## src/rtl/sequence_generator_if.sv

```systemverilog
// Board-side bundle of the sequence generator: button/switch inputs,
// serial stream outputs and a debug view of the FSM state.
//
// Stream semantics: bit_stb is a one-clock qualifier on the last clock of
// each bit period. ser_out is stable for the whole period, so a consumer
// samples ser_out whenever bit_stb=1. There is no backpressure: the stream
// is paced only by BIT_CYCLES.
interface sequence_generator_if #(
    parameter int DATA_W = 8
);
    logic              button;
    logic [DATA_W-1:0] switch;
    logic              ser_out;
    logic              bit_stb;
    logic              busy;
    logic              done;
    logic              led;
    logic [1:0]        fsm_state;

    // Generator side: owns the stream outputs.
    modport master (
        input  button, switch,
        output ser_out, bit_stb, busy, done, led, fsm_state
    );

    // Board / consumer side: drives button and switch, watches the stream.
    modport slave (
        output button, switch,
        input  ser_out, bit_stb, busy, done, led, fsm_state
    );
endinterface

```

## src/rtl/sequence_generator.sv

```systemverilog
// Captures the switch pattern on a button press and replays it serially,
// MSB first, each bit held BIT_CYCLES clocks with a per-bit strobe.
module sequence_generator #(
    parameter int DATA_W     = 8,
    parameter int BIT_CYCLES = 4
) (
    input  logic                 clk,
    input  logic                 rst,
    sequence_generator_if.master bus
);
    localparam int              BW       = (DATA_W > 1) ? $clog2(DATA_W) : 1;
    localparam logic [BW-1:0]   LAST_BIT = BW'(DATA_W - 1);
    localparam logic [7:0]      LAST_CYC = 8'(BIT_CYCLES - 1);

    typedef enum logic [1:0] {
        IDLE  = 2'd0,
        SHIFT = 2'd1,
        DONE  = 2'd2
    } state_t;

    state_t            state;
    state_t            state_nxt;
    logic              sync1;
    logic              sync2;
    logic              sync3;
    logic              start;
    logic [DATA_W-1:0] shreg;
    logic [BW-1:0]     bit_cnt;
    logic [7:0]        cyc_cnt;
    logic              bit_end;
    logic              last_bit;

    // Button synchronizer plus an extra flop to find the rising edge.
    always_ff @(posedge clk or negedge rst) begin
        if (!rst) begin
            sync1 <= 1'b0;
            sync2 <= 1'b0;
            sync3 <= 1'b0;
        end else begin
            sync1 <= bus.button;
            sync2 <= sync1;
            sync3 <= sync2;
        end
    end

    assign start    = sync2 & ~sync3;
    assign bit_end  = (cyc_cnt == LAST_CYC);
    assign last_bit = (bit_cnt == LAST_BIT);

    // State register.
    always_ff @(posedge clk or negedge rst) begin
        if (!rst) begin
            state <= IDLE;
        end else begin
            state <= state_nxt;
        end
    end

    // Next-state logic; starts outside IDLE are dropped, not queued.
    always_comb begin
        state_nxt = state;
        case (state)
            IDLE:    if (start) state_nxt = SHIFT;
            SHIFT:   if (bit_end && last_bit) state_nxt = DONE;
            DONE:    state_nxt = IDLE;
            default: state_nxt = IDLE;
        endcase
    end

    // Shift register and bit/cycle counters; switch is sampled only at frame start.
    always_ff @(posedge clk or negedge rst) begin
        if (!rst) begin
            shreg   <= '0;
            bit_cnt <= '0;
            cyc_cnt <= '0;
        end else if (state == IDLE && start) begin
            shreg   <= bus.switch;
            bit_cnt <= '0;
            cyc_cnt <= '0;
        end else if (state == SHIFT) begin
            if (bit_end) begin
                cyc_cnt <= '0;
                if (!last_bit) begin
                    shreg   <= shreg << 1;
                    bit_cnt <= bit_cnt + BW'(1);
                end
            end else begin
                cyc_cnt <= cyc_cnt + 8'd1;
            end
        end
    end

    // Outputs decode registered state only, so switch/button never reach them combinationally.
    always_comb begin
        bus.ser_out   = 1'b0;
        bus.bit_stb   = 1'b0;
        bus.busy      = 1'b0;
        bus.done      = 1'b0;
        bus.led       = 1'b0;
        bus.fsm_state = state;
        case (state)
            SHIFT: begin
                bus.ser_out = shreg[DATA_W-1];
                bus.bit_stb = bit_end;
                bus.busy    = 1'b1;
                bus.led     = shreg[DATA_W-1];
            end
            DONE:    bus.done = 1'b1;
            default: ;
        endcase
    end
endmodule

```

## src/flat_wrapper.sv

```systemverilog
// flat-port wrapper written by rule: the top's interface ports become plain ports
module sequence_generator_flat 
#(
    parameter int DATA_W     = 8,
    parameter int BIT_CYCLES = 4
)
  (clk, rst, bus_button, bus_switch, bus_ser_out, bus_bit_stb, bus_busy, bus_done, bus_led, bus_fsm_state);
  sequence_generator_if #(.DATA_W(DATA_W)) bus_i ();
  input  logic clk;
  input  logic rst;
  input wire logic [$bits(bus_i.button)-1:0] bus_button;
  input wire logic [$bits(bus_i.switch)-1:0] bus_switch;
  output wire logic [$bits(bus_i.ser_out)-1:0] bus_ser_out;
  output wire logic [$bits(bus_i.bit_stb)-1:0] bus_bit_stb;
  output wire logic [$bits(bus_i.busy)-1:0] bus_busy;
  output wire logic [$bits(bus_i.done)-1:0] bus_done;
  output wire logic [$bits(bus_i.led)-1:0] bus_led;
  output wire logic [$bits(bus_i.fsm_state)-1:0] bus_fsm_state;
  assign bus_i.button = bus_button;
  assign bus_i.switch = bus_switch;
  assign bus_ser_out = bus_i.ser_out;
  assign bus_bit_stb = bus_i.bit_stb;
  assign bus_busy = bus_i.busy;
  assign bus_done = bus_i.done;
  assign bus_led = bus_i.led;
  assign bus_fsm_state = bus_i.fsm_state;
  sequence_generator #(.DATA_W(DATA_W), .BIT_CYCLES(BIT_CYCLES)) u_core (.clk(clk), .rst(rst), .bus(bus_i));
endmodule
```

## config.mk

```make
export PLATFORM = ihp-sg13g2
export DESIGN_NAME = sequence_generator_flat
export DESIGN_NICKNAME = d
export VERILOG_FILES = /design/src/rtl/sequence_generator_if.sv /design/src/rtl/sequence_generator.sv /design/src/flat_wrapper.sv
export SDC_FILE = /design/constraint.sdc
export NUM_CORES = 1
export LEC_CHECK = 0
export ABC_AREA = 1
export BUFFER_PORTS_ARGS = -buffer_cell sg13g2_buf_4
export CORE_MARGIN = 20
export CORE_UTILIZATION = 55
export CTS_CLUSTER_SIZE = 6
export DETAILED_ROUTE_END_ITERATION = 12
export GPL_ROUTABILITY_DRIVEN = 0
export PLACE_DENSITY_LB_ADDON = 0.15
export SLEW_MARGIN = 0
export SYNTH_ARGS = -nofsm -noshare
export SYNTH_HDL_FRONTEND = slang
export SYNTH_SLANG_ARGS = --single-unit
```

## constraint.sdc

```tcl
create_clock -name clk -period 1.2 [get_ports clk]
set_clock_uncertainty 0.05 [all_clocks]
set_input_delay 0.18 -clock clk [delete_from_list [all_inputs] [get_ports clk]]
set_output_delay 0.18 -clock clk [all_outputs]
set_load 0.03 [all_outputs]
```

## ihp-sg13g2_excerpts/config.mk

```make
# From ihp-sg13g2/config.mk (excerpt)
# The design's config.mk overrides what is set with ?=.
export DONT_USE_CELLS += \
sg13g2_lgcp_1 \
sg13g2_sighold \
sg13g2_slgcp_1 \
sg13g2_dfrbp_2
export IO_PLACER_V ?= Metal2
export IO_PLACER_H ?= Metal3
export CORE_MARGIN ?= 17.5
export PLACE_DENSITY ?= 0.65
export MIN_ROUTING_LAYER    ?= Metal2
export MAX_ROUTING_LAYER    ?= Metal5
```

## ihp-sg13g2_excerpts/tech.lef

```lef
# From ihp-sg13g2/lef/sg13g2_tech.lef (excerpt)
LAYER Metal2
  TYPE ROUTING ;
  DIRECTION VERTICAL ;
  PITCH 0.48 ;
  WIDTH 0.20 ;
END Metal2
LAYER Metal3
  TYPE ROUTING ;
  DIRECTION HORIZONTAL ;
  PITCH 0.42 ;
  WIDTH 0.20 ;
END Metal3
LAYER Metal4
  TYPE ROUTING ;
  DIRECTION VERTICAL ;
  PITCH 0.48 ;
  WIDTH 0.20 ;
END Metal4
LAYER Metal5
  TYPE ROUTING ;
  DIRECTION HORIZONTAL ;
  PITCH 0.42 ;
  WIDTH 0.20 ;
END Metal5
# From ihp-sg13g2/lef/sg13g2_stdcell.lef (excerpt)
SITE CoreSite
  CLASS CORE ;
  SIZE 0.48 BY 3.78 ;
END CoreSite
```

## ihp-sg13g2_excerpts/setRC.tcl

```tcl
# From ihp-sg13g2/setRC.tcl (excerpt)
# kohm/um and pF/um, for estimates until the routed wires are extracted.
set_layer_rc -layer Metal2 -resistance 2.53519E-03 -capacitance 1.69121E-04
set_layer_rc -layer Metal3 -resistance 1.54329E-03 -capacitance 1.82832E-04
set_layer_rc -layer Metal4 -resistance 6.31424E-04 -capacitance 1.66454E-04
set_layer_rc -layer Metal5 -resistance 6.84051E-04 -capacitance 8.57431E-05
set_wire_rc -signal -resistance 2.07259E-03 -capacitance 1.73072E-04
set_wire_rc -clock -resistance 2.48603E-03 -capacitance 1.44812E-04
```

## ihp-sg13g2_excerpts/cells.lib

```liberty
/* Parts of the Liberty data used for synthesis and timing (excerpt, values as in the source). It
   holds, for a selection of cell families, the type with the most instances after synthesis (run
   1). Some cells of the worst setup path after layout (run 1) are included. Some of that path's
   arcs have their delay table, with only the index points near the path's slews and loads. Further
   tables are examples, with their first few index points only. Other cells, attributes and tables
   are omitted. */
/* ihp-sg13g2/lib/sg13g2_stdcell_typ_1p20V_25C.lib */
library (sg13g2_stdcell_typ_1p20V_25C) {
  delay_model : table_lookup;
  capacitive_load_unit (1,pf);
  leakage_power_unit : "1pW";
  time_unit : "1ns";
  voltage_unit : "1V";
  input_threshold_pct_fall : 50;
  input_threshold_pct_rise : 50;
  nom_temperature : 25;
  nom_voltage : 1.2;
  output_threshold_pct_fall : 50;
  output_threshold_pct_rise : 50;
  slew_lower_threshold_pct_fall : 20;
  slew_lower_threshold_pct_rise : 20;
  slew_upper_threshold_pct_fall : 80;
  slew_upper_threshold_pct_rise : 80;
  operating_conditions (sg13g2_stdcell_typ_1p20V_25C) {
    process : 1;
    temperature : 25;
    voltage : 1.2;
  }
  lu_table_template (TIMING_DELAY_7x7ds1) {
    variable_1 : input_net_transition;
    variable_2 : total_output_net_capacitance;
  }
  power_lut_template (passive_POWER_7x1ds1) {
    variable_1 : input_transition_time;
  }
  cell (sg13g2_a21oi_1) {
    area : 9.072;
    cell_leakage_power : 114.477;
    pin (Y) {
      direction : "output";
      function : "!((A1*A2)+B1)";
      max_capacitance : 0.3;
    }
    pin (A1) {
      direction : "input";
      capacitance : 0.00301392;
    }
    pin (A2) {
      direction : "input";
      capacitance : 0.00304949;
    }
    pin (B1) {
      direction : "input";
      capacitance : 0.00287829;
    }
  }
  cell (sg13g2_buf_8) {
    area : 23.5872;
    pin (X) {
      direction : "output";
      function : "A";
      max_capacitance : 2.4;
      timing () {
        related_pin : "A";
        timing_sense : positive_unate;
        timing_type : combinational;
        cell_rise (TIMING_DELAY_7x7ds1) {
          index_1 ("0.0186, 0.0966");
          index_2 ("0.001, 0.1872");
          values ( \
            "0.0558704, 0.128711", \
            "0.0936785, 0.167695" \
          );
        }
      }
    }
    pin (A) {
      direction : "input";
      capacitance : 0.00856578;
    }
  }
  cell (sg13g2_dfrbpq_1) {
    area : 48.9888;
    cell_leakage_power : 510.516;
    pin (Q) {
      direction : "output";
      function : "IQ";
      max_capacitance : 0.3;
    }
    pin (CLK) {
      direction : "input";
      capacitance : 0.00276968;
      internal_power () {
        rise_power (passive_POWER_7x1ds1) {
          index_1 ("0.0186, 0.0966, 0.174");
          values ( \
            "0.0110468, 0.0106605, 0.0106869" \
          );
        }
      }
    }
    pin (D) {
      direction : "input";
      capacitance : 0.00141962;
    }
    pin (RESET_B) {
      direction : "input";
      capacitance : 0.00508666;
    }
    ff (IQ,IQN) {
      clear : "RESET_B'";
      clocked_on : "CLK";
      next_state : "D";
    }
  }
  cell (sg13g2_dfrbpq_2) {
    area : 50.8032;
    pin (Q) {
      direction : "output";
      function : "IQ";
      max_capacitance : 0.6;
      timing () {
        related_pin : "CLK";
        timing_sense : non_unate;
        timing_type : rising_edge;
        cell_rise (TIMING_DELAY_7x7ds1) {
          index_1 ("0.0186, 0.0966");
          index_2 ("0.001, 0.0468, 0.078");
          values ( \
            "0.167479, 0.239245, 0.282804", \
            "0.205028, 0.276785, 0.320311" \
          );
        }
      }
    }
    pin (CLK) {
      direction : "input";
      capacitance : 0.00277906;
    }
    pin (D) {
      direction : "input";
      capacitance : 0.00142328;
    }
    pin (RESET_B) {
      direction : "input";
      capacitance : 0.00513072;
    }
    ff (IQ,IQN) {
      clear : "RESET_B'";
      clocked_on : "CLK";
      next_state : "D";
    }
  }
  cell (sg13g2_inv_1) {
    area : 5.4432;
    cell_leakage_power : 63.0032;
    pin (Y) {
      direction : "output";
      function : "!(A)";
      max_capacitance : 0.3;
    }
    pin (A) {
      direction : "input";
      capacitance : 0.00286745;
    }
  }
  cell (sg13g2_inv_2) {
    area : 7.2576;
    pin (Y) {
      direction : "output";
      function : "!(A)";
      max_capacitance : 0.6;
      timing () {
        related_pin : "A";
        timing_sense : negative_unate;
        timing_type : combinational;
        cell_rise (TIMING_DELAY_7x7ds1) {
          index_1 ("0.0186, 0.0966");
          index_2 ("0.001, 0.0468");
          values ( \
            "0.0178818, 0.0843021", \
            "0.0336635, 0.126716" \
          );
        }
      }
    }
    pin (A) {
      direction : "input";
      capacitance : 0.00567488;
    }
  }
  cell (sg13g2_nand2_1) {
    area : 7.2576;
    cell_leakage_power : 81.2456;
    pin (Y) {
      direction : "output";
      function : "!(A*B)";
      max_capacitance : 0.3;
      timing () {
        related_pin : "A";
        timing_sense : negative_unate;
        timing_type : combinational;
        cell_fall (TIMING_DELAY_7x7ds1) {
          index_1 ("0.0186, 0.0966");
          index_2 ("0.001, 0.0234, 0.039");
          values ( \
            "0.0301493, 0.124142, 0.187883", \
            "0.0529312, 0.165599, 0.230177" \
          );
        }
      }
    }
    pin (A) {
      direction : "input";
      capacitance : 0.00288593;
    }
    pin (B) {
      direction : "input";
      capacitance : 0.00297812;
    }
  }
  cell (sg13g2_nand2_2) {
    area : 10.8864;
    pin (Y) {
      direction : "output";
      function : "!(A*B)";
      max_capacitance : 0.6;
      timing () {
        related_pin : "B";
        timing_sense : negative_unate;
        timing_type : combinational;
        cell_fall (TIMING_DELAY_7x7ds1) {
          index_1 ("0.0186, 0.0966");
          index_2 ("0.001, 0.0468");
          values ( \
            "0.0335398, 0.133185", \
            "0.0573555, 0.170153" \
          );
        }
      }
    }
    pin (A) {
      direction : "input";
      capacitance : 0.00559162;
    }
    pin (B) {
      direction : "input";
      capacitance : 0.00571313;
    }
  }
  cell (sg13g2_nand2b_1) {
    area : 9.072;
    pin (Y) {
      direction : "output";
      function : "!(!A_N*B)";
      max_capacitance : 0.3;
      timing () {
        related_pin : "A_N";
        timing_sense : positive_unate;
        timing_type : combinational;
        cell_fall (TIMING_DELAY_7x7ds1) {
          index_1 ("0.0186, 0.0966");
          index_2 ("0.001, 0.0234, 0.039");
          values ( \
            "0.0626503, 0.158686, 0.222765", \
            "0.0948581, 0.191487, 0.25572" \
          );
        }
      }
    }
    pin (A_N) {
      direction : "input";
      capacitance : 0.00224218;
    }
    pin (B) {
      direction : "input";
      capacitance : 0.00302537;
    }
  }
  cell (sg13g2_nor2_2) {
    area : 10.8864;
    pin (Y) {
      direction : "output";
      function : "!(A+B)";
      max_capacitance : 0.3;
      timing () {
        related_pin : "B";
        timing_sense : negative_unate;
        timing_type : combinational;
        cell_rise (TIMING_DELAY_7x7ds1) {
          index_1 ("0.0186, 0.0966");
          index_2 ("0.001, 0.0234");
          values ( \
            "0.0310609, 0.0993172", \
            "0.0515849, 0.133242" \
          );
        }
      }
    }
    pin (A) {
      direction : "input";
      capacitance : 0.00580332;
    }
    pin (B) {
      direction : "input";
      capacitance : 0.00560432;
    }
  }
  cell (sg13g2_nor2b_1) {
    area : 9.072;
    cell_leakage_power : 130.258;
    pin (Y) {
      direction : "output";
      function : "!(A+!B_N)";
      max_capacitance : 0.3;
    }
    pin (A) {
      direction : "input";
      capacitance : 0.00292348;
    }
    pin (B_N) {
      direction : "input";
      capacitance : 0.00226593;
    }
  }
}
```

[The excerpt's cells in the synthesized netlist (run 1)]
Cells by type
  dfrbpq_1: number 24, area of all instances 1175.7 sq um
  nand2_1: number 20, area of all instances 145.2 sq um
  inv_1: number 14, area of all instances 76.2 sq um
  nor2b_1: number 13, area of all instances 117.9 sq um
  a21oi_1: number 8, area of all instances 72.6 sq um
  nand2b_1: number 8, area of all instances 72.6 sq um
  nand2_2: number 2, area of all instances 21.8 sq um
  buf_8: number 1, area of all instances 23.6 sq um
  nor2_2: number 1, area of all instances 10.9 sq um
  types not in the excerpt (12): number 51, area of all instances 462.7 sq um
  all cells: number 142, area of all instances 2179.1 sq um

[Slew, load and delay along the final worst setup path (run 1)]
With extracted wires. A load is pins plus wire; the timer also models wire resistance, so a delay can differ from the table's value at that load.
Launch
  kind: register -> output
  clock arrival at the launching flip-flop: 0.1997 ns
Arcs
  dfrbpq_2: timing arc CLK->Q, transitions rise->rise, wire delay to the input 0.0000 ns, input transition 0.0610 ns, load capacitance 0.0192 pF, cell delay 0.2162 ns
  nand2_2: timing arc B->Y, transitions rise->fall, wire delay to the input 0.0002 ns, input transition 0.0513 ns, load capacitance 0.0194 pF, cell delay 0.0856 ns
  nand2b_1: timing arc A_N->Y, transitions fall->fall, wire delay to the input 0.0002 ns, input transition 0.0694 ns, load capacitance 0.0065 pF, cell delay 0.1072 ns
  nor2_2: timing arc B->Y, transitions fall->rise, wire delay to the input 0.0001 ns, input transition 0.0531 ns, load capacitance 0.0142 pF, cell delay 0.0837 ns
  nand2_1: timing arc A->Y, transitions rise->fall, wire delay to the input 0.0002 ns, input transition 0.0781 ns, load capacitance 0.0075 pF, cell delay 0.0791 ns
  inv_2: timing arc A->Y, transitions fall->rise, wire delay to the input 0.0001 ns, input transition 0.0620 ns, load capacitance 0.0227 pF, cell delay 0.0649 ns
  buf_8: timing arc A->X, transitions rise->rise, wire delay to the input 0.0003 ns, input transition 0.0590 ns, load capacitance 0.0324 pF, cell delay 0.0877 ns
End of the path
  data arrival time: 0.9256 ns
  required time: 0.9700 ns
  slack: 0.0444 ns

==> key figures, run 1 <==
Outcome
  • Run status: finished, final reports clean

Worst setup path
  • Critical Path Sink Type: output port
  • Crit Path Max Fanout: 4
  • Worst setup path class: reg2out
  • CP startpoint kind: flip-flop
  • Worst Path Required: approximately 0.97 ns
  • R2R setup slack: around 0.06 ns
  • Critical Path AT: 0.93 ns

Cells and area
  • Layout Utilization: 0.736
  • Layout cell share with drive strength beyond 1: 0.219
  • Most frequent cells in the layout: nand2_1, dfrbpq_1, nand3_1, buf_4, buf_1
  • Final Non-Filler Cells: about 180
  • Most common cell after layout, fill and taps aside: nand2_1
  • Area Overhead vs Synth: 19.6%
  • Finished Cell Area: 0.00261 mm^2
  • Final net count: 191
  • N_diodes: 0

Global route
  • Total grt overflow: 0
  • First-pass GRT wire length: ~6.2 mm
  • Global Route Usage Sum: 0.0526
  • Initial antenna violation count: 0
  • Largest net degree at the start of global routing: 9
  • Vias in the first global route: approximately 1.1k

Clock tree
  • CTS Buf Count: 5
  • CTS Buffer Depth: 2
  • Worst skew pair latency: 0.21 ns
  • CTS H-tree lvls: 2
  • TritonCTS clock tree: built
  • CTS Sinks: 24
  • Clock Tree Root: buf_2
  • Clock slew at reported path FFs: 0.07 ns

Drt
  • Routed wire per std cell: between 20 and 25 um
  • Metal3 WL: about 1.7 mm
  • Via count: 1,018
  • DRT iter0 DRCs: 61
  • DR vias/cell: 5.72
  • Routed length on Metal2: a little under 2 mm
  • Remaining DRCs: 0
  • DRT Pass-1 Iters: 4
  • DR WL Metal4: approximately 140 um
  • Routed WL: between 3 and 4 mm
  • Antenna-violating nets left: 0

Floorplanning
  • Die area: between 0.01 and 0.015 mm^2
  • Tap cells: 0
  • Core area: 0.00354 mm^2
  • Chip height: just over 100 um
  • Ports: 18
  • Rows: 15
  • Die extent in x: roughly 100 um
  • Initial core utilization: 0.616

Yosys
  • Post-synth cell types: 21
  • #FFs+latches synth: 24
  • Syn_nets: about 150
  • Synthesized instance count: between 100 and 150
  • Synth warn: 1
  • Syn_area_per_cell: between 15 and 20 um^2
  • Seq/Total Area, Yosys: 0.540
  • Mapped cell area: 0.00218 mm^2

Timing
  • Slew margin rel.: 0.904
  • Period utilization: 0.963
  • Period minus WS final: 1.16 ns
  • Setup-failing EPs final: 0
  • Fin. max-slew vios: 0
  • PnR worst setup slack: about 0.044 ns
  • Hold WS: 0.0928 ns
  • Max-fanout violation count: 0
  • Final hold vios: 0
  • Worst Max-Slew Pin Slew: 0.241 ns
  • Setup TNS: 0 ns
  • FMAX: between 0.8 and 0.9 GHz

Place
  • PortBufs: 17
  • Placed cells: around 170
  • Post-DP Area: approximately 0.0024 mm^2
  • Dpl hpwl: around 2.8 mm
  • Pre-CTS WS: 0.0409 ns

Power and ir drop
  • Lkg Pwr: about 73 nW
  • Worst vdd ir: around 6500 uV
  • Power per cell area: around 900 mW/mm^2
  • Total power: approximately 2.4 mW

Flow run
  • Max Cap Viol: 0

Min path
  • Hold Path Class: in2reg
per-layer routing:
layer   vias up  part of all wire  GRT usage
Metal1      548                 -          -
Metal2      439              0.52      0.133
Metal3       29              0.44     0.0838
Metal4        2             0.037          0
Metal5        -            0.0037          0
critical path, stage by stage (launching register included):
cell      delay, ns
dfrbpq_2       0.22
nand2_2        0.09
nand2b_1       0.11
nor2_2         0.08
nand2_1        0.08
inv_2          0.06
buf_8          0.09
state kept, by name, summed over array words and instances, names as in the netlist:
name and flops:
u_core.cyc_cnt 8, u_core.shreg 8, u_core.bit_cnt 3, u_core.bus.fsm_state 2, u_core.sync1 1, u_core.sync2 1
u_core.sync3 1
layout make-up:
type | instances | area [um^2]
flip-flops and latches | 24 | 1180
fillers | 174 | 933
multi-input cells | 97 | 847
repair buffers | 37 | 437
inverters | 15 | 90.7
clock buffers | 5 | 45.4
what timing repair did:
item | in CTS | in global routing
gates resized for setup | 3 | 9
setup buffers | 2 | 5
hold endpoints to repair | 1 | 0
pin swaps | 1 | 2
cloned | 0 | 0
setup endpoints to repair | 4 | 9
hold buffers | 1 | 0
report_power, final:
part           switching, mW  internal, mW  total [mW]
registers              0.107          1.41        1.52
logic                  0.306         0.305       0.611
clock network          0.167        0.0836       0.251
worst paths after layout:
check,startpoint,to,depth (start not counted)
worst max register to register,u_core.bus.fsm_state[0],u_core.shreg[5],7
min in group asynchronous,rst,u_core.shreg[5],1
worst max-delay path,u_core.cyc_cnt[0],bus_bit_stb,6
worst min register to register,u_core.sync1,u_core.sync2,0
worst min-delay path,bus_switch[0],u_core.shreg[0],3
max in group asynchronous,rst,u_core.cyc_cnt[5],2
kinds of logic (layout without fill, tap and decap cells):
family / Yosys count / count (layout) / share of synthesized area
buf+inv: 21 / 57 / 0.0749
flops: 24 / 24 / 0.540
xor+xnor: 1 / 1 / 0.00666
compound gates: 14 / 14 / 0.0600
simple gates: 82 / 82 / 0.319
cell usage after synthesis (all sizes together):
cell    instances  share of area
inv            15          0.040
xor2            1         0.0067
nor2           14          0.048
nor3            6          0.025
nand4           1         0.0050
nand2          22          0.077
o21ai           5          0.021
buf             6          0.035
nand3          17          0.071
nand2b          8          0.033
a21o            1         0.0058
nor2b          13          0.054
and3            1         0.0058
a21oi           8          0.033
dfrbpq         24           0.54
No activity file was read; power rests on OpenSTA's default activity.
==> inputs of run 2 (changes only) <==
Settings changed: ABC_AREA 1 to not set, SETUP_SLACK_MARGIN set to 0.2.
==> key figures, run 2 <==
Yosys
  • Most frequent cell after synthesis: dfrbpq_1
  • Syn_area_per_cell: 17.2 um^2 (+12%)
  • Main area contributors after synthesis: dfrbpq_1, a221oi_1, o21ai_1
  • Synth Flop Type: dfrbpq_1
  • Synthesized instance count: 132 (-7.0%)
  • Mapped cell area: 0.00226 mm^2 (+3.9%)
  • Leading area contributor after synthesis: dfrbpq_1
  • Commonest cells in the netlist: dfrbpq_1, inv_1, nor2_1, o21ai_1, nor3_1
  • Seq/Total Area, Yosys: 0.519 (-0.0203)
  • Synth warn: 1 (unchanged)
  • Synth top area share: 0.519 (-0.0203)
  • #FFs+latches synth: 24 (unchanged)
  • Syn_nets: 143 (-6.5%)
  • Post-synth cell types: 28 (+33%)

Clock tree
  • CTS Buffer Depth: 2 (unchanged)
  • CTS H-tree lvls: 2 (unchanged)
  • CTS Sinks: 24 (unchanged)
  • Clock Tree Root: buf_2
  • TritonCTS clock tree: built
  • Worst skew pair latency: 0.21 ns (about the same)
  • Clock slew at reported path FFs: 0.08 ns (about the same)
  • CTS Buf Count: 5 (unchanged)

Cells and area
  • Filler Cell Count: 143 (-18%)
  • Largest regs: u_core.cyc_cnt x8, u_core.shreg x8, u_core.bit_cnt x3
  • Area Overhead vs Synth: 35.0%
  • Most frequent cells in the layout: buf_1, buf_4, dfrbpq_1, inv_1, dfrbpq_2
  • Final Non-Filler Cells: 183 (+2.8%)
  • Most common cell after layout, fill and taps aside: buf_1
  • Finished Cell Area: 0.00306 mm^2 (+17%)
  • Layout cell share with drive strength beyond 1: 0.344 (+0.125)
  • Final net count: 193 (+1.0%)
  • N_diodes: 0 (unchanged)

Global route
  • First-pass GRT wire length: 6.30 mm (+2.0%)
  • Largest net degree at the start of global routing: 9 (unchanged)
  • Total grt overflow: 0 (unchanged)
  • Vias in the first global route: 1,099 (+3.5%)
  • Global Route Usage Sum: 0.0541 (+0.00153)
  • Initial antenna violation count: 0 (unchanged)

Worst setup path
  • CP startpoint kind: flip-flop
  • Critical Path Sink Type: output port
  • Cells on worst reg2reg path: 7 (unchanged)
  • Worst setup path class: reg2out
  • Critical Path AT: 0.98 ns (+0.05 ns)
  • Slowest library cell on the worst path: dfrbpq_2
  • Critical path's largest stage delay: 0.21 ns (about the same)
  • Worst Path Required: 0.97 ns (about the same)
  • Cell Chain, Critical Path: nand3b_1 -> nor4_2 -> buf_8 -> buf_16
  • R2R setup slack: 0.01 ns (-0.05 ns)
  • Critical R2R Launch: u_core.cyc_cnt[2]
  • Crit Path Max Fanout: 3 (-1)
  • Reg-to-Reg End: u_core.bit_cnt[1]

Power and ir drop
  • Worst vdd ir: 10,100 uV (+55%)
  • Lkg Pwr: 79.4 nW (+9.1%)
  • Total power: 2.99 mW (+25%)
  • Power per cell area: 978 mW/mm^2 (+6.9%)

Timing
  • PnR worst setup slack: -0.0111 ns (-0.0555 ns)
  • Slew margin rel.: 0.911 (+0.00725)
  • FMAX: 0.826 GHz (-4.6%)
  • Final hold vios: 0 (unchanged)
  • RSZ-0062 raised after global routing: yes
  • Hold WS: 0.0738 ns (-0.0189 ns)
  • Worst Max-Slew Pin Slew: 0.223 ns (-0.0182 ns)
  • Fin. max-slew vios: 0 (unchanged)
  • Period minus WS final: 1.21 ns (+0.0555 ns)
  • Period utilization: 1.01 (+0.0462)
  • Max-fanout violation count: 0 (unchanged)
  • Setup-failing EPs final: 1 (+1)

Drt
  • DR vias/cell: 6.10 (+6.7%)
  • DRT Pass-1 Iters: 4 (unchanged)
  • Antenna-violating nets left: 0 (unchanged)
  • Routed wire per std cell: 23.4 um (+11%)
  • Routed WL: 4.28 mm (+14%)
  • DRT iter0 DRCs: 59 (-3.3%)
  • Remaining DRCs: 0 (unchanged)
  • Via count: 1,117 (+9.7%)

Floorplanning
  • Initial core utilization: 0.586 (-0.0294)
  • Ports: 18 (unchanged)
  • Die extent in x: 104 um (+1.2%)
  • Rows: 16 (+1)
  • Core area: 0.00386 mm^2 (+9.1%)
  • Die area: 0.0109 mm^2 (+2.4%)
  • Chip height: 104 um (+1.2%)
  • Tap cells: 0 (unchanged)

Outcome
  • Failing checks: setup timing
  • Run status: finished, violations left

Min path
  • Hold EP: u_core.shreg[0]
  • Hold Path Class: in2reg
  • Worst Hold Launch: bus_switch[0]
  • Hold Path Depth: 3 (unchanged)

Place
  • Pre-CTS WS: 0.0624 ns (+0.0215 ns)
  • PortBufs: 17 (unchanged)
  • Dpl hpwl: 2.77 mm (about the same)
  • Post-DP Area: 0.00251 mm^2 (+2.7%)
  • Placed cells: 154 (-6.7%)

Flow run
  • Max Cap Viol: 0 (unchanged)
==> run 2: cell types whose count changed after synthesis, moves of 3 or more <==
cell / before / now
o21ai_1: 5 / 9
nand3_1: 17 / 7
xnor2_1: 0 / 4
nand2_1: 20 / 7
nand2b_1: 8 / 1
nor2_1: 13 / 10
a221oi_1: 0 / 7
nor2b_1: 13 / 3
or3_1: 0 / 4
and2_1: 0 / 7
==> run 2: kinds of logic after synthesis <==
logic type	Yosys count	share of synthesized area
and+or+nand+nor	60	0.259
DFF	24	0.519
AOI/OAI and AO/OA	23	0.111
buffers and inverters	21	0.0857
xor gates and xnor gates	4	0.0256
==> run 2: worst max path at each step <==
stage / from / endpoint / cells after the start
after floorplan: u_core.cyc_cnt[4] / u_core.shreg[5] / 5
after global placement: u_core.cyc_cnt[4] / u_core.bit_cnt[1] / 6
after detailed placement: u_core.cyc_cnt[4] / u_core.bit_cnt[1] / 6
after CTS: u_core.cyc_cnt[4] / bus_bit_stb / 4
final: u_core.cyc_cnt[2] / bus_bit_stb / 4
after global routing: u_core.cyc_cnt[2] / u_core.shreg[7] / 6
==> run 2: power breakdown <==
group          switching (mW)  total [mW]  internal [mW]
Clock                   0.174       0.286          0.111
Combinational           0.568        1.23          0.661
Sequential             0.0945        1.48           1.38
Total                   0.837        2.99           2.15
==> run 2: stage by stage <==
step,setup TNS [ns],util
4_1_cts,0,0.749
5_1_grt,-0.306,0.792
3_3_place_gp,0,0.650
3_5_place_dp,0,0.650
2_1_floorplan,0,-
6_report,-0.0111,0.792
==> run 2: layout make-up <==
class | count | area [um^2] | share of cell area
clock buffers | 8 | 67.1 | 0.0220
flip-flops and latches | 24 | 1190 | 0.391
inverters | 13 | 83.5 | 0.0273
multi-input cells | 87 | 974 | 0.319
repair buffers | 51 | 738 | 0.242
==> run 2: metal layers <==
metal / global-route usage / share of wire / vias up / routed length, um
Metal4: 0 / 0.057 / 0 / 243
Metal3: 0.0875 / 0.42 / 42 / 1800
Metal5: 0 / 0 / - / 0
Metal1: - / - / 576 / -
Metal2: 0.135 / 0.52 / 499 / 2230
==> run 2: repair_timing <==
action,4_1_cts,5_1_grt
hold buffers,1,0
gates resized for setup,21,23
endpoints found under the setup margin,17,26
endpoints found under the hold margin,1,0
setup buffers,14,6
pin swaps,9,10
gates cloned,0,0
==> run 2: worst max-delay path, delay by kind of cell (launching register included) <==
family / cells / cell delay, ns
flip-flops: 1 / 0.21
AND/OR/NAND/NOR: 2 / 0.37
buffers and inverters: 2 / 0.20
==> inputs of run 3 (changes only) <==
Settings changed: ABC_AREA set to 1.
==> key figures, run 3 (same netlist as run 1, synthesis figures left out) <==
Global route
  • Total grt overflow: 0 (unchanged)
  • Global Route Usage Sum: 0.0554 (+0.00130)
  • Vias in the first global route: 1,096 (-0.27%)
  • Initial antenna violation count: 0 (unchanged)
  • First-pass GRT wire length: 6.44 mm (+2.3%)
  • Largest net degree at the start of global routing: 9 (unchanged)

Floorplanning
  • Ports: 18 (unchanged)
  • Die extent in x: 103 um (-1.2%)
  • Initial core utilization: 0.616 (+0.0294)
  • Chip height: 103 um (-1.2%)
  • Die area: 0.0106 mm^2 (-2.3%)
  • Rows: 15 (-1)
  • Core area: 0.00354 mm^2 (-8.4%)
  • Tap cells: 0 (unchanged)

Timing
  • Final hold vios: 0 (unchanged)
  • RSZ-0062 raised after global routing: yes
  • Slew margin rel.: 0.907 (-0.00431)
  • Fin. max-slew vios: 0 (unchanged)
  • Setup-failing EPs final: 0 (-1)
  • Max-fanout violation count: 0 (unchanged)
  • PnR worst setup slack: 0.0367 ns (+0.0478 ns)
  • Setup TNS: 0 ns (+0.0111 ns)
  • Worst Max-Slew Pin Slew: 0.234 ns (+0.0108 ns)
  • Period utilization: 0.969 (-0.0398)
  • FMAX: 0.860 GHz (+4.1%)
  • Period minus WS final: 1.16 ns (-0.0478 ns)

Power and ir drop
  • Worst vdd ir: 6630 uV (-34%)
  • Power per cell area: 885 mW/mm^2 (-9.5%)
  • Lkg Pwr: 63.2 nW (-20%)
  • Total power: 2.58 mW (-14%)

Worst setup path
  • Critical Path Sink Type: output port
  • Delay-heaviest family, CP: simple AND/OR/NAND/NOR gates
  • Worst setup path class: reg2out
  • Most frequent cell on the critical path: nand2_2
  • Crit Path Max Fanout: 2 (-1)
  • Critical Path AT: 0.93 ns (-0.05 ns)
  • CP startpoint kind: flip-flop
  • Critical path's largest stage delay: 0.22 ns (about the same)
  • Cell Chain, Critical Path: nand2_2 -> nand2b_1 -> nor2_2 -> buf_2 -> nand2_2 -> inv_2 -> buf_8
  • Buf+Inv Stages, Crit Path: 3 (+1)
  • Worst Path Required: 0.97 ns (about the same)
  • Slowest library cell on the worst path: dfrbpq_2

Clock tree
  • TritonCTS clock tree: built
  • CTS Sinks: 24 (unchanged)
  • CTS H-tree lvls: 2 (unchanged)
  • CTS Buffer Depth: 2 (unchanged)
  • Clock Tree Root: buf_2
  • CTS Buf Count: 5 (unchanged)
  • Clock slew at reported path FFs: 0.09 ns (about the same)
  • Worst skew pair latency: 0.21 ns (about the same)

Place
  • Dpl hpwl: 2.67 mm (-3.6%)
  • PortBufs: 17 (unchanged)
  • Pre-CTS WS: 0.0367 ns (-0.0257 ns)
  • Post-DP Area: 0.00247 mm^2 (-1.7%)

Cells and area
  • N_diodes: 0 (unchanged)
  • Layout cell share with drive strength beyond 1: 0.337 (-0.00758)
  • Area Overhead vs Synth: 33.9%
  • Largest regs: u_core.cyc_cnt x8, u_core.shreg x8, u_core.bit_cnt x3
  • Final net count: 209 (+8.3%)
  • Most common cell after layout, fill and taps aside: buf_1
  • Most frequent cells in the layout: buf_1, buf_4, nand2_1, nand3_1, dfrbpq_1
  • Finished Cell Area: 0.00292 mm^2 (-4.6%)

Drt
  • DRT Pass-1 Iters: 4 (unchanged)
  • Antenna-violating nets left: 0 (unchanged)
  • Routed WL: 4.33 mm (+1.3%)
  • Remaining DRCs: 0 (unchanged)
  • DRT iter0 DRCs: 65 (+10%)
  • DR vias/cell: 5.69 (-6.8%)
  • Routed wire per std cell: 21.8 um (-6.8%)
  • Via count: 1,132 (+1.3%)

Outcome
  • Run status: finished, final reports clean

Min path
  • Hold Path Class: in2reg

Flow run
  • Max Cap Viol: 0 (unchanged)
[run 3: cell count changes in the layout (fill, tap and decap cells not counted), sizes merged, moves of 6 or more]
cell and change:
nand3 +10, or3 -6, nor2b +10, nand2b +6, nand2 +15, a221oi -7
and2 -7
[run 3: power by group]
part / internal (mW) / total (mW) / switching, mW
Sequential: 1.42 / 1.53 / 0.111
Combinational: 0.390 / 0.763 / 0.373
Clock: 0.112 / 0.291 / 0.179
Total: 1.92 / 2.58 / 0.662
[run 3: tightest hold or removal path: stages]
cell and delay [ns]:
buf_4 0.06, nand2_1 0.03, o21ai_1 0.04
[run 3: metal layers]
layer / up-vias / global-route usage / routed length (um)
Metal5: - / 0 / 0
Metal4: 0 / 0 / 69
Metal3: 23 / 0.0895 / 1870
Metal2: 523 / 0.138 / 2390
Metal1: 586 / - / -
[run 3: final timing paths]
| kind | from | end | slack [ns] | cells past startpoint |
|---|---|---|---|---|
| worst min-delay path | bus_switch[0] | u_core.shreg[0] | 0.09 | 3 |
| max in group asynchronous | rst | u_core.cyc_cnt[2] | 0.69 | 2 |
| worst max register to register | u_core.cyc_cnt[0] | u_core.bit_cnt[2] | 0.04 | 11 |
| worst min register to register | u_core.sync1 | u_core.sync2 | 0.16 | 0 |
| min in group asynchronous | rst | u_core.shreg[5] | 0.11 | 1 |
| worst max-delay path | u_core.cyc_cnt[0] | bus_bit_stb | 0.04 | 7 |
[run 3: per-stage QoR]
step,util,cells,hold WS [ns]
finish,0.825,199,0.0869
CTS,0.786,190,0.0792
floorplan,-,142,0.134
global route,0.825,199,0.0679
detailed placement,0.697,165,0.138
global placement,0.697,165,0.139
[run 3: what timing repair did]
| item | CTS | global route |
|---|---|---|
| endpoints found under the hold margin | 1 | 0 |
| setup buffers | 16 | 9 |
| pin swaps | 7 | 7 |
| hold buffers | 1 | 0 |
| resized for setup | 22 | 16 |
| setup endpoints to repair | 24 | 23 |
[run 3: final cells by class]
cell class / instances / area [um^2]
Clock buffer: 8 / 67.1
Fill cell: 131 / 621
Inverter: 15 / 107
Multi-Input combinational cell: 97 / 911
Sequential cell: 24 / 1190
Timing Repair Buffer: 55 / 642
